--- src/rtl/ones_count.sv ---
// ones_count: registered population counter.
// Counts the 1 bits of `in` through a binary adder tree built from half and
// full adders, then registers the total on `count` (one cycle of latency,
// no combinational path from `in` to `count`).
// CNT_W must equal ceil(log2(DATA_W+1)) so the all-ones word is representable.
module ones_count #(
    parameter int DATA_W = 7,
    parameter int CNT_W  = 3
) (
    input  logic              clk,
    input  logic              rst_n,
    input  logic [DATA_W-1:0] in,
    output logic [CNT_W-1:0]  count
);

    // The tree is a complete binary tree stored heap-style: node 0 is the
    // root, node n has children 2n+1 and 2n+2, leaves start at LEAVES-1.
    // Leaves beyond DATA_W are tied to zero, so every subtree sum is bounded
    // by DATA_W and always fits in CNT_W bits.
    localparam int LEVELS = $clog2(DATA_W);
    localparam int LEAVES = 1 << LEVELS;
    localparam int NODES  = 2 * LEAVES - 1;

    logic [CNT_W-1:0] node [NODES];

    // Leaves: one input bit each, zero-extended; padding leaves are zero.
    for (genvar k = 0; k < LEAVES; k++) begin : g_leaf
        if (k < DATA_W) begin : g_bit
            assign node[LEAVES-1+k] = CNT_W'(in[k]);
        end else begin : g_pad
            assign node[LEAVES-1+k] = '0;
        end
    end

    // Internal nodes: a node of height H adds two children that are each
    // min(H, CNT_W) bits wide; the sum grows by one bit (the final carry)
    // until it reaches CNT_W, where the carry is provably always zero and
    // is simply not built.
    for (genvar n = 0; n < LEAVES - 1; n++) begin : g_node
        localparam int H  = LEVELS - ($clog2(n + 2) - 1);
        localparam int OW = (H < CNT_W) ? H : CNT_W;

        logic [CNT_W-1:0] sum;

        if (OW == 1) begin : g_ha
            // Bottom level: a single half adder per pair of input bits.
            assign sum[0] = node[2*n+1][0] ^ node[2*n+2][0];
            if (OW < CNT_W) begin : g_co
                assign sum[1] = node[2*n+1][0] & node[2*n+2][0];
            end
            if (OW + 1 < CNT_W) begin : g_zero
                assign sum[CNT_W-1:OW+1] = '0;
            end
        end else begin : g_rca
            // Ripple-carry adder: half adder at the LSB, full adders above.
            logic [OW-2:0] cy;

            for (genvar b = 0; b < OW; b++) begin : g_bit
                if (b == 0) begin : g_half
                    assign sum[0] = node[2*n+1][0] ^ node[2*n+2][0];
                    assign cy[0]  = node[2*n+1][0] & node[2*n+2][0];
                end else begin : g_full
                    assign sum[b] = node[2*n+1][b] ^ node[2*n+2][b] ^ cy[b-1];
                    if (b < OW - 1) begin : g_mid
                        assign cy[b] = (node[2*n+1][b] & node[2*n+2][b]) |
                                       (cy[b-1] & (node[2*n+1][b] ^ node[2*n+2][b]));
                    end else if (OW < CNT_W) begin : g_top
                        assign sum[OW] = (node[2*n+1][b] & node[2*n+2][b]) |
                                         (cy[b-1] & (node[2*n+1][b] ^ node[2*n+2][b]));
                    end
                end
            end

            if (OW + 1 < CNT_W) begin : g_zero
                assign sum[CNT_W-1:OW+1] = '0;
            end
        end

        assign node[n] = sum;
    end

    // Output register: capture the tree root every edge; async clear.
    always_ff @(posedge clk or negedge rst_n) begin
        if (!rst_n) begin
            count <= '0;
        end else begin
            // NOTE: non-blocking so every flop samples pre-edge values; a
            // blocking assignment here would create simulation races.
            count <= node[0];
        end
    end

endmodule

--- config.mk ---
export PLATFORM = ihp-sg13g2
export DESIGN_NAME = ones_count
export DESIGN_NICKNAME = d
export VERILOG_FILES = /design/src/rtl/ones_count.sv
export SDC_FILE = /design/constraint.sdc
export NUM_CORES = 1
export LEC_CHECK = 0
export ABC_CLOCK_PERIOD_IN_PS = 1900
export BUFFER_PORTS_ARGS = -buffer_cell sg13g2_buf_2
export CAP_MARGIN = 0
export CORE_AREA = 22 22 85 88
export DETAILED_ROUTE_END_ITERATION = 10
export DIE_AREA = 0 0 107 110
export GPL_ROUTABILITY_DRIVEN = 1
export SKIP_LAST_GASP = 1
export SLEW_MARGIN = 5
export SYNTH_ARGS = -nofsm -noshare
export SYNTH_HDL_FRONTEND = slang
export SYNTH_SLANG_ARGS = --single-unit
--- constraint.sdc ---
create_clock -name clk -period 1.9 [get_ports clk]
set_input_delay 0.095 -clock clk [delete_from_list [all_inputs] [get_ports clk]]
set_output_delay 0.095 -clock clk [all_outputs]
set_load 0.01 [all_outputs]
After elaboration in Yosys (flattened, before gate mapping)

Cells that the tools add are included.

Bitwise operators: 26

Operators with widths:

| cell              | count |
|---|---|
| bitwise XOR 1 bit | 13 |
| bitwise AND 1 bit | 11 |
| bitwise OR 1 bit  | 2 |

Register bits after elaboration: 3
Output and inout port bits: 3

Longest topological paths before layout

Gate-level depths: netlist of run 1.

Depth in word-level cells: 7
Mapped depth: 6
Depth with buffers taken out: 5

Worst setup path after synthesis of run 1

OpenSTA, ideal clock, no wires.

Kind: input-to-reg
Start: input in[4]
End: register count[1]
Setup slack: 1142 ps
Buffers on the path: 0
Stages on the path: 5
Data arrival time: 632 ps
Library setup time: 126 ps
Data required time: 1774 ps
Cells stage by stage: xnor2_1 -> xnor2_1 -> and3_1 -> o21ai_1 -> xor2_1

Longest elaborated chain between the ends: 5
Elaborated cells on any way between the ends: 8

Ends and longest elaborated chain:

| element                         | RTL line | RTL |
|---|---|---|
| from (decl)                     | 12       | `input logic [DATA_W-1:0] in,` |
| bitwise XOR 1 bit               | 47       | `assign sum[0] = node[2*n+1][0] ^ node[2*n+2][0];` |
| bitwise AND 1 bit               | 61       | `assign cy[0] = node[2*n+1][0] & node[2*n+2][0];` |
| bitwise XOR 1 bit (2 in series) | 63       | `assign sum[b] = node[2*n+1][b] ^ node[2*n+2][b] ^ cy[b-1];` |
| bitwise XOR 1 bit (*)           | 63       |  |
| net g_node[0].sum[1]            | 43       | `logic [CNT_W-1:0] sum;` |
| to (signal assigned)            | 89       | `count <= node[0];` |
| to (decl)                       | 13       | `output logic [CNT_W-1:0] count` |

The timed path passes the listed nets; every way through them passes the cells marked *.

Worst setup path in the final report of run 1

Start: input in[0]
End: register count[1]

Longest elaborated chain between the ends: 5
Elaborated cells on any way between the ends: 9

Ends and longest elaborated chain:

| element                                                       | RTL line |
|---|---|
| bitwise AND 1 bit / bitwise XOR 1 bit (equally long branches) | 49, 47 |
| bitwise XOR 1 bit / bitwise AND 1 bit (equally long branches) | 63, 61 |
| bitwise XOR 1 bit (2 in series)                               | 63 |
| bitwise XOR 1 bit (*)                                         | 63 |
| net g_node[0].sum[1]                                          | 43 |

Marks and branches as above.

==> impl_metrics.ini, run 1 <==
[global_route]
grt_overflow = 0
grt_usage_pct = 1.39
grt_pass1_wl_um = 1610
grt_pass1_vias = 280
grt_max_degree = 9
antenna_found_initial = 0

[synth]
syn_area_um2 = 521
yosysSeqAreaShare_pct = 28.2
synth_cells = 39
synth_nets = 48
ys_ff_latch = 3
yosys.area.top_type = dfrbpq_1
synth_top_area_share_pct = 28.2
ys_warn_count = 1
synth_area_leaders = dfrbpq_1, xnor2_1, o21ai_1, and2_1, nor3_1
ys_types = 17
syn_avg_cell_area_um2 = 13.4

[setup_path]
worstPathRequired_ns = 1.91
endpoint = count[1]$_DFF_PN0_
crit_arrival_ns = 0.79
startpoint = in[0]
critPathMaxFanout = 7
crit_path_end_kind = flip-flop
critPathKind = in -> reg
crit_path_start_kind = input port

[detailed_routing]
viasPerCell = 4.98
antenna_left = 0
route.vias.total = 269
firstDrtPassIters = 4
drt-total-wl_um = 1060
drtIter0Drc = 18
drc = 0
wl_per_cell_um = 19.5

[clock_network]
numCtsBuffers = 3
post_cts_resized = 0
cts_root_buffer = buf_2
h-tree-depth = 1
cts_tree = done
ctsHoldBuffers = 0
post_cts.repair.setup_buffers = 0
cts_max_path_buffers = 2
clkTransAtPathRegs_ns = 0.03
cts.sinks = 3

[sta]
setup_viol = 0
timing.final.hold_violations = 0
worst_pin_slew_ns = 0.189
fin_setup_tns_ns = 0
fin_crit_sh_pct = 41.2
final_period_minus_worst_setup_slack_ns = 0.783
max_slew_margin_pct = 92.5
rsz0062_at_grt = no
drv_fanout = 0
fmax_mhz = 1280
slew_viol_final = 0

[floorplanning]
start_util_pct = 12.9
dieWidth_um = 107
die_h_um = 110
pin_count = 12
taps = 0
rows = 17
dieArea_um2 = 11800
core_um2 = 4040

[layout]
num-nets-final = 64
post-route-util_pct = 16.1
top_register = count
drive_above_1_share_pct = 27.8
layout_commonest_cell = buf_2
largestRegisters = count: 3 flops
num_antenna_cells = 0
final_area_um2 = 650
largest_reg_flops = 3
most-common-layout-cells = buf_2, xnor2_1, o21ai_1
area_growth_syn_to_layout_pct = 24.7

[min_path]
hold_class = in -> async

[placement]
place.gp.congestion = 0.490
dpl-instance-area_um2 = 617
hpwl_um = 881
io_buffers = 11

[run_status]
status = finished, final reports clean

[power]
cellPowerDensity_nw_per_um2 = 341
power_leakage_nw = 211
vdd_drop_max_mv = 0.409
power_uw = 221

[job]
maxCapViolations = 0
[critical path: stages]
cell     delay, ns
buf_2         0.06
buf_1         0.14
and2_1        0.13
nand2_1       0.05
and3_1        0.08
o21ai_1       0.11
xor2_1        0.12
[per-stage QoR]
stage / worst slack (ns) / std cells / hold WS, ns
3_5_place_dp: 0.959 / 50 / 0.283
2_1_floorplan: 1.14 / 39 / 0.192
4_1_cts: 1.11 / 54 / 0.139
6_report: 1.12 / 54 / 0.141
3_3_place_gp: 0.976 / 50 / 0.281
5_1_grt: 1.04 / 54 / 0.135
[how the worst min path moves through the flow]
| stage | startpoint | end | slack [ns] | cells after the start |
|---|---|---|---|---|
| 3_3_place_gp | rst_n | count[2]$_DFF_PN0_ | 0.28 | 1 |
| 4_1_cts | rst_n | count[1]$_DFF_PN0_ | 0.14 | 1 |
| 3_5_place_dp | rst_n | count[0]$_DFF_PN0_ | 0.28 | 1 |
| 2_1_floorplan | rst_n | count[0]$_DFF_PN0_ | 0.19 | 0 |
| 6_report | rst_n | count[1]$_DFF_PN0_ | 0.14 | 1 |
| 5_1_grt | rst_n | count[1]$_DFF_PN0_ | 0.14 | 1 |
[where the power goes]
group	switching, mW	total (mW)	internal [mW]
logic	0.0300	0.0607	0.0307
registers	0.00198	0.108	0.106
clock network	0.0205	0.0530	0.0323
[area by class of cell]
cell class                      count  area (um2)
Clock buffer                        3        27.2
Clock inverter                      1        5.44
Fill cell                         316        3390
Inverter                            1        5.44
Multi-Input combinational cell     33         350
Sequential cell                     3         147
Timing Repair Buffer               13         114
[logic make-up (layout without fill, tap and decap cells)]
group           after synthesis  after routing  share of synthesized area, %
compound gates               10             10                          19.5
xor+xnor                      7              7                          19.5
buf+inv                       3             18                          4.53
flops                         3              3                          28.2
simple gates                 16             16                          28.2
[synthesized netlist by cell type]
master    n
or2_2     1
or2_1     1
nor2b_1   2
and3_1    1
inv_1     1
a21oi_1   3
nor2_1    1
nand2_1   1
and2_1    4
o21ai_1   5
xnor2_1   6
a221oi_1  2
buf_2     2
nor3_1    4
xor2_1    1
dfrbpq_1  3
nand2b_1  1
[per-layer routing]
metal | up-vias | routed length (um) | GRT usage [%]
Metal2 | 102 | 547 | 3.43
Metal1 | 165 | - | -
Metal3 | 2 | 505 | 2.26
Metal5 | - | 0 | 0
Metal4 | 0 | 2 | 0
Power figures use the tool's default switching activity.
==> run 2: changes to the inputs <==
- ABC_AREA: not set -> 1
- ABC_CLOCK_PERIOD_IN_PS: 1900 -> 800
- clock period: 1.9 -> 0.8 ns (I/O delays scaled with it)
==> run 2 against run 1 <==
Against the previous run: wire length shrank 9.0%; first-iteration DRC count shrank 50%; via count shrank 22%; total power grew 140%; final area down 8.9%; cell count fell by 11%; sequential cell count stayed put; non-clock buffer count shrank 2; setup slack worse by 0.90 ns; hold slack lost 0.053 ns.
==> impl_metrics.ini, run 2 <==
[floorplanning]
core_um2 = 4040
taps = 0
pin_count = 12
dieArea_um2 = 11800
rows = 17
die_h_um = 110
dieWidth_um = 107
start_util_pct = 11.4

[clock_network]
cts_tree = done
h-tree-depth = 1
post_cts.repair.setup_buffers = 0
numCtsBuffers = 3
cts_root_buffer = buf_2
cts.sinks = 3
cts_max_path_buffers = 2
post_cts_resized = 0
clkTransAtPathRegs_ns = 0.03
ctsHoldBuffers = 0

[detailed_routing]
viasPerCell = 4.38
antenna_left = 0
firstDrtPassIters = 2
drtIter0Drc = 9
drc = 0
wl_metal2_um = 573
route.metal3.wl_um = 387
dr_wl_metal4_um = 0
route.vias.total = 210
wl_per_cell_um = 20.0
drt-total-wl_um = 960

[sta]
fmax_mhz = 1720
fin_hold_ws_ns = 0.0881
fin_setup_tns_ns = 0
rsz0062_at_grt = no
timing.final.hold_violations = 0
max_slew_margin_pct = 93.8
fin_crit_sh_pct = 72.8
setup_slack_ns = 0.217
slew_viol_final = 0
setup_viol = 0
drv_fanout = 0
worst_pin_slew_ns = 0.157
final_period_minus_worst_setup_slack_ns = 0.583

[synth]
synth_cells = 33
yosys.area.top_type = dfrbpq_1
synth.most_common_cell = nand2_1
synth_top_flop_cell = dfrbpq_1
ys_top_cells_by_count = nand2_1, nand2_2, xnor2_1
ys_ff_latch = 3
yosysSeqAreaShare_pct = 32.0
syn_area_um2 = 459
synth_nets = 42
syn_avg_cell_area_um2 = 13.9
ys_warn_count = 1
ys_types = 13
synth_area_leaders = dfrbpq_1, xnor2_1, nand2_2, nand2_1, xor2_1
synth_top_area_share_pct = 32.0

[global_route]
grt_overflow = 0
grt_pass1_vias = 243
grt_pass1_wl_um = 1580
grt_max_degree = 4
antenna_found_initial = 0
grt_usage_pct = 1.37

[placement]
dpl-instance-area_um2 = 559
io_buffers = 11
place.gp.congestion = 0.476
pre_cts_ws_ns = 0.0681
hpwl_um = 854
place_inst = 44

[layout]
top_register = count
num_antenna_cells = 0
most-common-layout-cells = buf_2, nand2_1, xnor2_1, nand2_2
num-nets-final = 58
layout_commonest_cell = buf_2
post-route-util_pct = 14.6
nFillCells = 318
drive_above_1_share_pct = 45.8
area_growth_syn_to_layout_pct = 28.9
largestRegisters = count: 3 flops
final_cells = 48
largest_reg_flops = 3
final_area_um2 = 591

[power]
cellPowerDensity_nw_per_um2 = 882
power_uw = 522
vdd_drop_max_mv = 0.837
power_leakage_nw = 215

[setup_path]
critPathKind = in -> reg
cpMaxStageDelayCell = xnor2_1
cp_top_family = simple AND/OR/NAND/NOR gates
crit_path_start_kind = input port
critPathMaxFanout = 3
worstPathRequired_ns = 0.82
slowest_delay_ns = 0.13
cp_common_cell = nand2_1
crit_chain = buf_2 > nand2_2 > xnor2_1 > nand3_1 > nand2_1 > nand2b_1 > nand2_1
cp.depth = 7
crit_arrival_ns = 0.60
crit_path_end_kind = flip-flop
cp_num_buf_inv = 1

[min_path]
hold_class = in -> async

[job]
maxCapViolations = 0

[run_status]
status = finished, final reports clean
[run 2: worst max path at each step]
| stage | from | end | slack [ns] |
|---|---|---|---|
| after global routing | in[4] | count[1]$_DFF_PN0_ | 0.12 |
| after global placement | in[4] | count[1]$_DFF_PN0_ | 0.1 |
| after detailed placement | in[4] | count[2]$_DFF_PN0_ | 0.07 |
| final | in[1] | count[1]$_DFF_PN0_ | 0.22 |
| after CTS | in[4] | count[2]$_DFF_PN0_ | 0.21 |
| after floorplan | in[1] | count[1]$_DFF_PN0_ | 0.23 |
[run 2: kinds of logic (layout without fill, tap and decap cells)]
family          count (synthesis)  after routing  synth area share (%)
compound gates                  2              2                  3.95
xor+xnor                        8              8                  25.3
buf+inv                         2             17                  3.56
flops                           3              3                  32.0
simple gates                   18             18                  35.2
[run 2: where the power goes]
part	switching (mW)	internal [mW]
Combinational	0.0755	0.0676
Sequential	0.00495	0.249
Clock	0.0476	0.0768
[run 2: final cells by class]
| class | instances | area, um2 | share of cell area [%] |
|---|---|---|---|
| clock buffers | 3 | 27.2 | 4.60 |
| clock inverters | 1 | 5.44 | 0.920 |
| inverters | 2 | 16.3 | 2.76 |
| multi-input cells | 28 | 296 | 50.0 |
| flip-flops and latches | 3 | 147 | 24.8 |
| repair buffers | 11 | 99.8 | 16.9 |
[run 2: routing by layer]
| layer | track usage [%] | up-vias | part of all wire, % |
|---|---|---|---|
| Metal1 | - | 135 | - |
| Metal2 | 3.80 | 75 | 60 |
| Metal3 | 1.91 | 0 | 40 |
| Metal4 | 0 | 0 | 0 |
| Metal5 | 0 | - | 0 |
==> run 3: changes to the inputs <==
- ABC_AREA: 1 -> 0
==> run 3 against run 2 <==
Against the previous run: sequential cell count is the same; largest cell class unchanged; setup slack lost 0.079 ns; sequential share of layout area shrank 3.4 points; hold slack lost 0.0034 ns; clock-buffer cell count is the same; combinational power grew 6%; clock power is essentially flat; wire length grew 19%; critical path type unchanged; total power grew 2.4%; first-iteration DRC count grew 100%; final area grew 16%.
==> impl_metrics.ini, run 3 (same netlist as run 1, synthesis figures left out) <==
[clock_network]
ctsHoldBuffers = 0
cts_max_path_buffers = 2
post_cts.repair.setup_buffers = 0
clkTransAtPathRegs_ns = 0.03
cts_tree = done
cts_root_buffer = buf_2
numCtsBuffers = 3
h-tree-depth = 1
post_cts_resized = 0
cts.sinks = 3

[detailed_routing]
drc = 0
drt-total-wl_um = 1140
wl_per_cell_um = 19.4
drtIter0Drc = 18
viasPerCell = 5.36
firstDrtPassIters = 4
antenna_left = 0
route.vias.total = 316

[run_status]
status = finished, final reports clean

[global_route]
grt_usage_pct = 1.55
antenna_found_initial = 0
grt_pass1_vias = 331
grt_overflow = 0
grt_pass1_wl_um = 1870
grt_max_degree = 9
top_usage_layer = Metal2
grt.metal2_usage_pct = 3.72
use_metal4_pct = 0
use_metal3_pct = 2.58

[layout]
num_antenna_cells = 0
area_growth_syn_to_layout_pct = 31.7
most-common-layout-cells = buf_2, buf_1, xnor2_1
num-nets-final = 69
drive_above_1_share_pct = 25.4
final_area_um2 = 686
final_cells = 59
layout_commonest_cell = buf_2
top_register = count
nFillCells = 310
largestRegisters = count: 3 flops
largest_reg_flops = 3

[floorplanning]
die_h_um = 110
taps = 0
core_um2 = 4040
pin_count = 12
dieWidth_um = 107
start_util_pct = 12.9
dieArea_um2 = 11800
rows = 17

[sta]
rsz0062_at_grt = no
worst_pin_slew_ns = 0.150
fmax_mhz = 1510
setup_viol = 0
fin_setup_tns_ns = 0
final_period_minus_worst_setup_slack_ns = 0.662
drv_fanout = 0
fin_crit_sh_pct = 82.7
slew_viol_final = 0
max_slew_margin_pct = 94.0
timing.final.hold_violations = 0

[power]
power_leakage_nw = 210
cellPowerDensity_nw_per_um2 = 779
vdd_drop_max_mv = 1.09

[placement]
place_inst = 55
place.gp.congestion = 0.487
hpwl_um = 949
io_buffers = 11
dpl-instance-area_um2 = 653

[setup_path]
worstPathRequired_ns = 0.82
critPathMaxFanout = 4
critPathKind = in -> reg
crit_arrival_ns = 0.68
crit_path_start_kind = input port
crit_path_end_kind = flip-flop

[job]
maxCapViolations = 0

[min_path]
hold_class = in -> async
[run 3: changes by cell type in the layout (fill, tap and decap cells not counted), moves of 4 or more]
| cell | previous run | this run |
|---|---|---|
| buf_1 | 0 | 7 |
| nand2_1 | 7 | 1 |
| nand2_2 | 5 | 0 |
| and2_1 | 0 | 4 |
| nor3_1 | 0 | 4 |
| o21ai_1 | 1 | 5 |
[run 3: where the power goes]
part           internal [mW]  switching [mW]  total [mW]
logic                 0.0785          0.0739       0.152
registers              0.251         0.00440       0.255
clock network         0.0768          0.0499       0.127
[run 3: layout make-up]
class                      instances  area [um2]  area share (%)
timing repair buffer              18         151            22.0
inverter                           1        5.44           0.794
sequential                         3         147            21.4
clock inverter                     1        5.44           0.794
multi-input combinational         33         350            51.1
clock buffer                       3        27.2            3.97
[run 3: layer usage]
metal,wire (um),vias up,share of wire [%]
Metal5,0,-,0
Metal4,17,0,1.5
Metal3,560,2,49
Metal2,564,138,49
Metal1,-,176,-
[run 3: path summary, 6_finish.rpt]
path	startpoint	to	slack (ns)	depth (start not counted)
max in group asynchronous	rst_n	count[0]$_DFF_PN0_	0.69	1
hold / removal	rst_n	count[1]$_DFF_PN0_	0.08	1
min in group clk	in[6]	count[2]$_DFF_PN0_	0.11	3
setup / recovery	in[4]	count[1]$_DFF_PN0_	0.14	6
[run 3: critical path: stages]
cell and delay (ns):
buf_2 0.06, xnor2_1 0.09, xnor2_1 0.16, and3_1 0.15
o21ai_1 0.07, xor2_1 0.10
[run 3: metrics by stage]
stage	setup WS (ns)	hold slack [ns]	total power [mW]	util, %
after floorplan	0.0965	0.137	0.343	-
after global placement	0.00654	0.225	0.409	16.2
after detailed placement	-0.0126	0.228	0.412	16.2
after CTS	0.127	0.0845	0.541	17.0
after global routing	0.0585	0.0739	0.577	17.0
final	0.138	0.0848	0.534	17.0
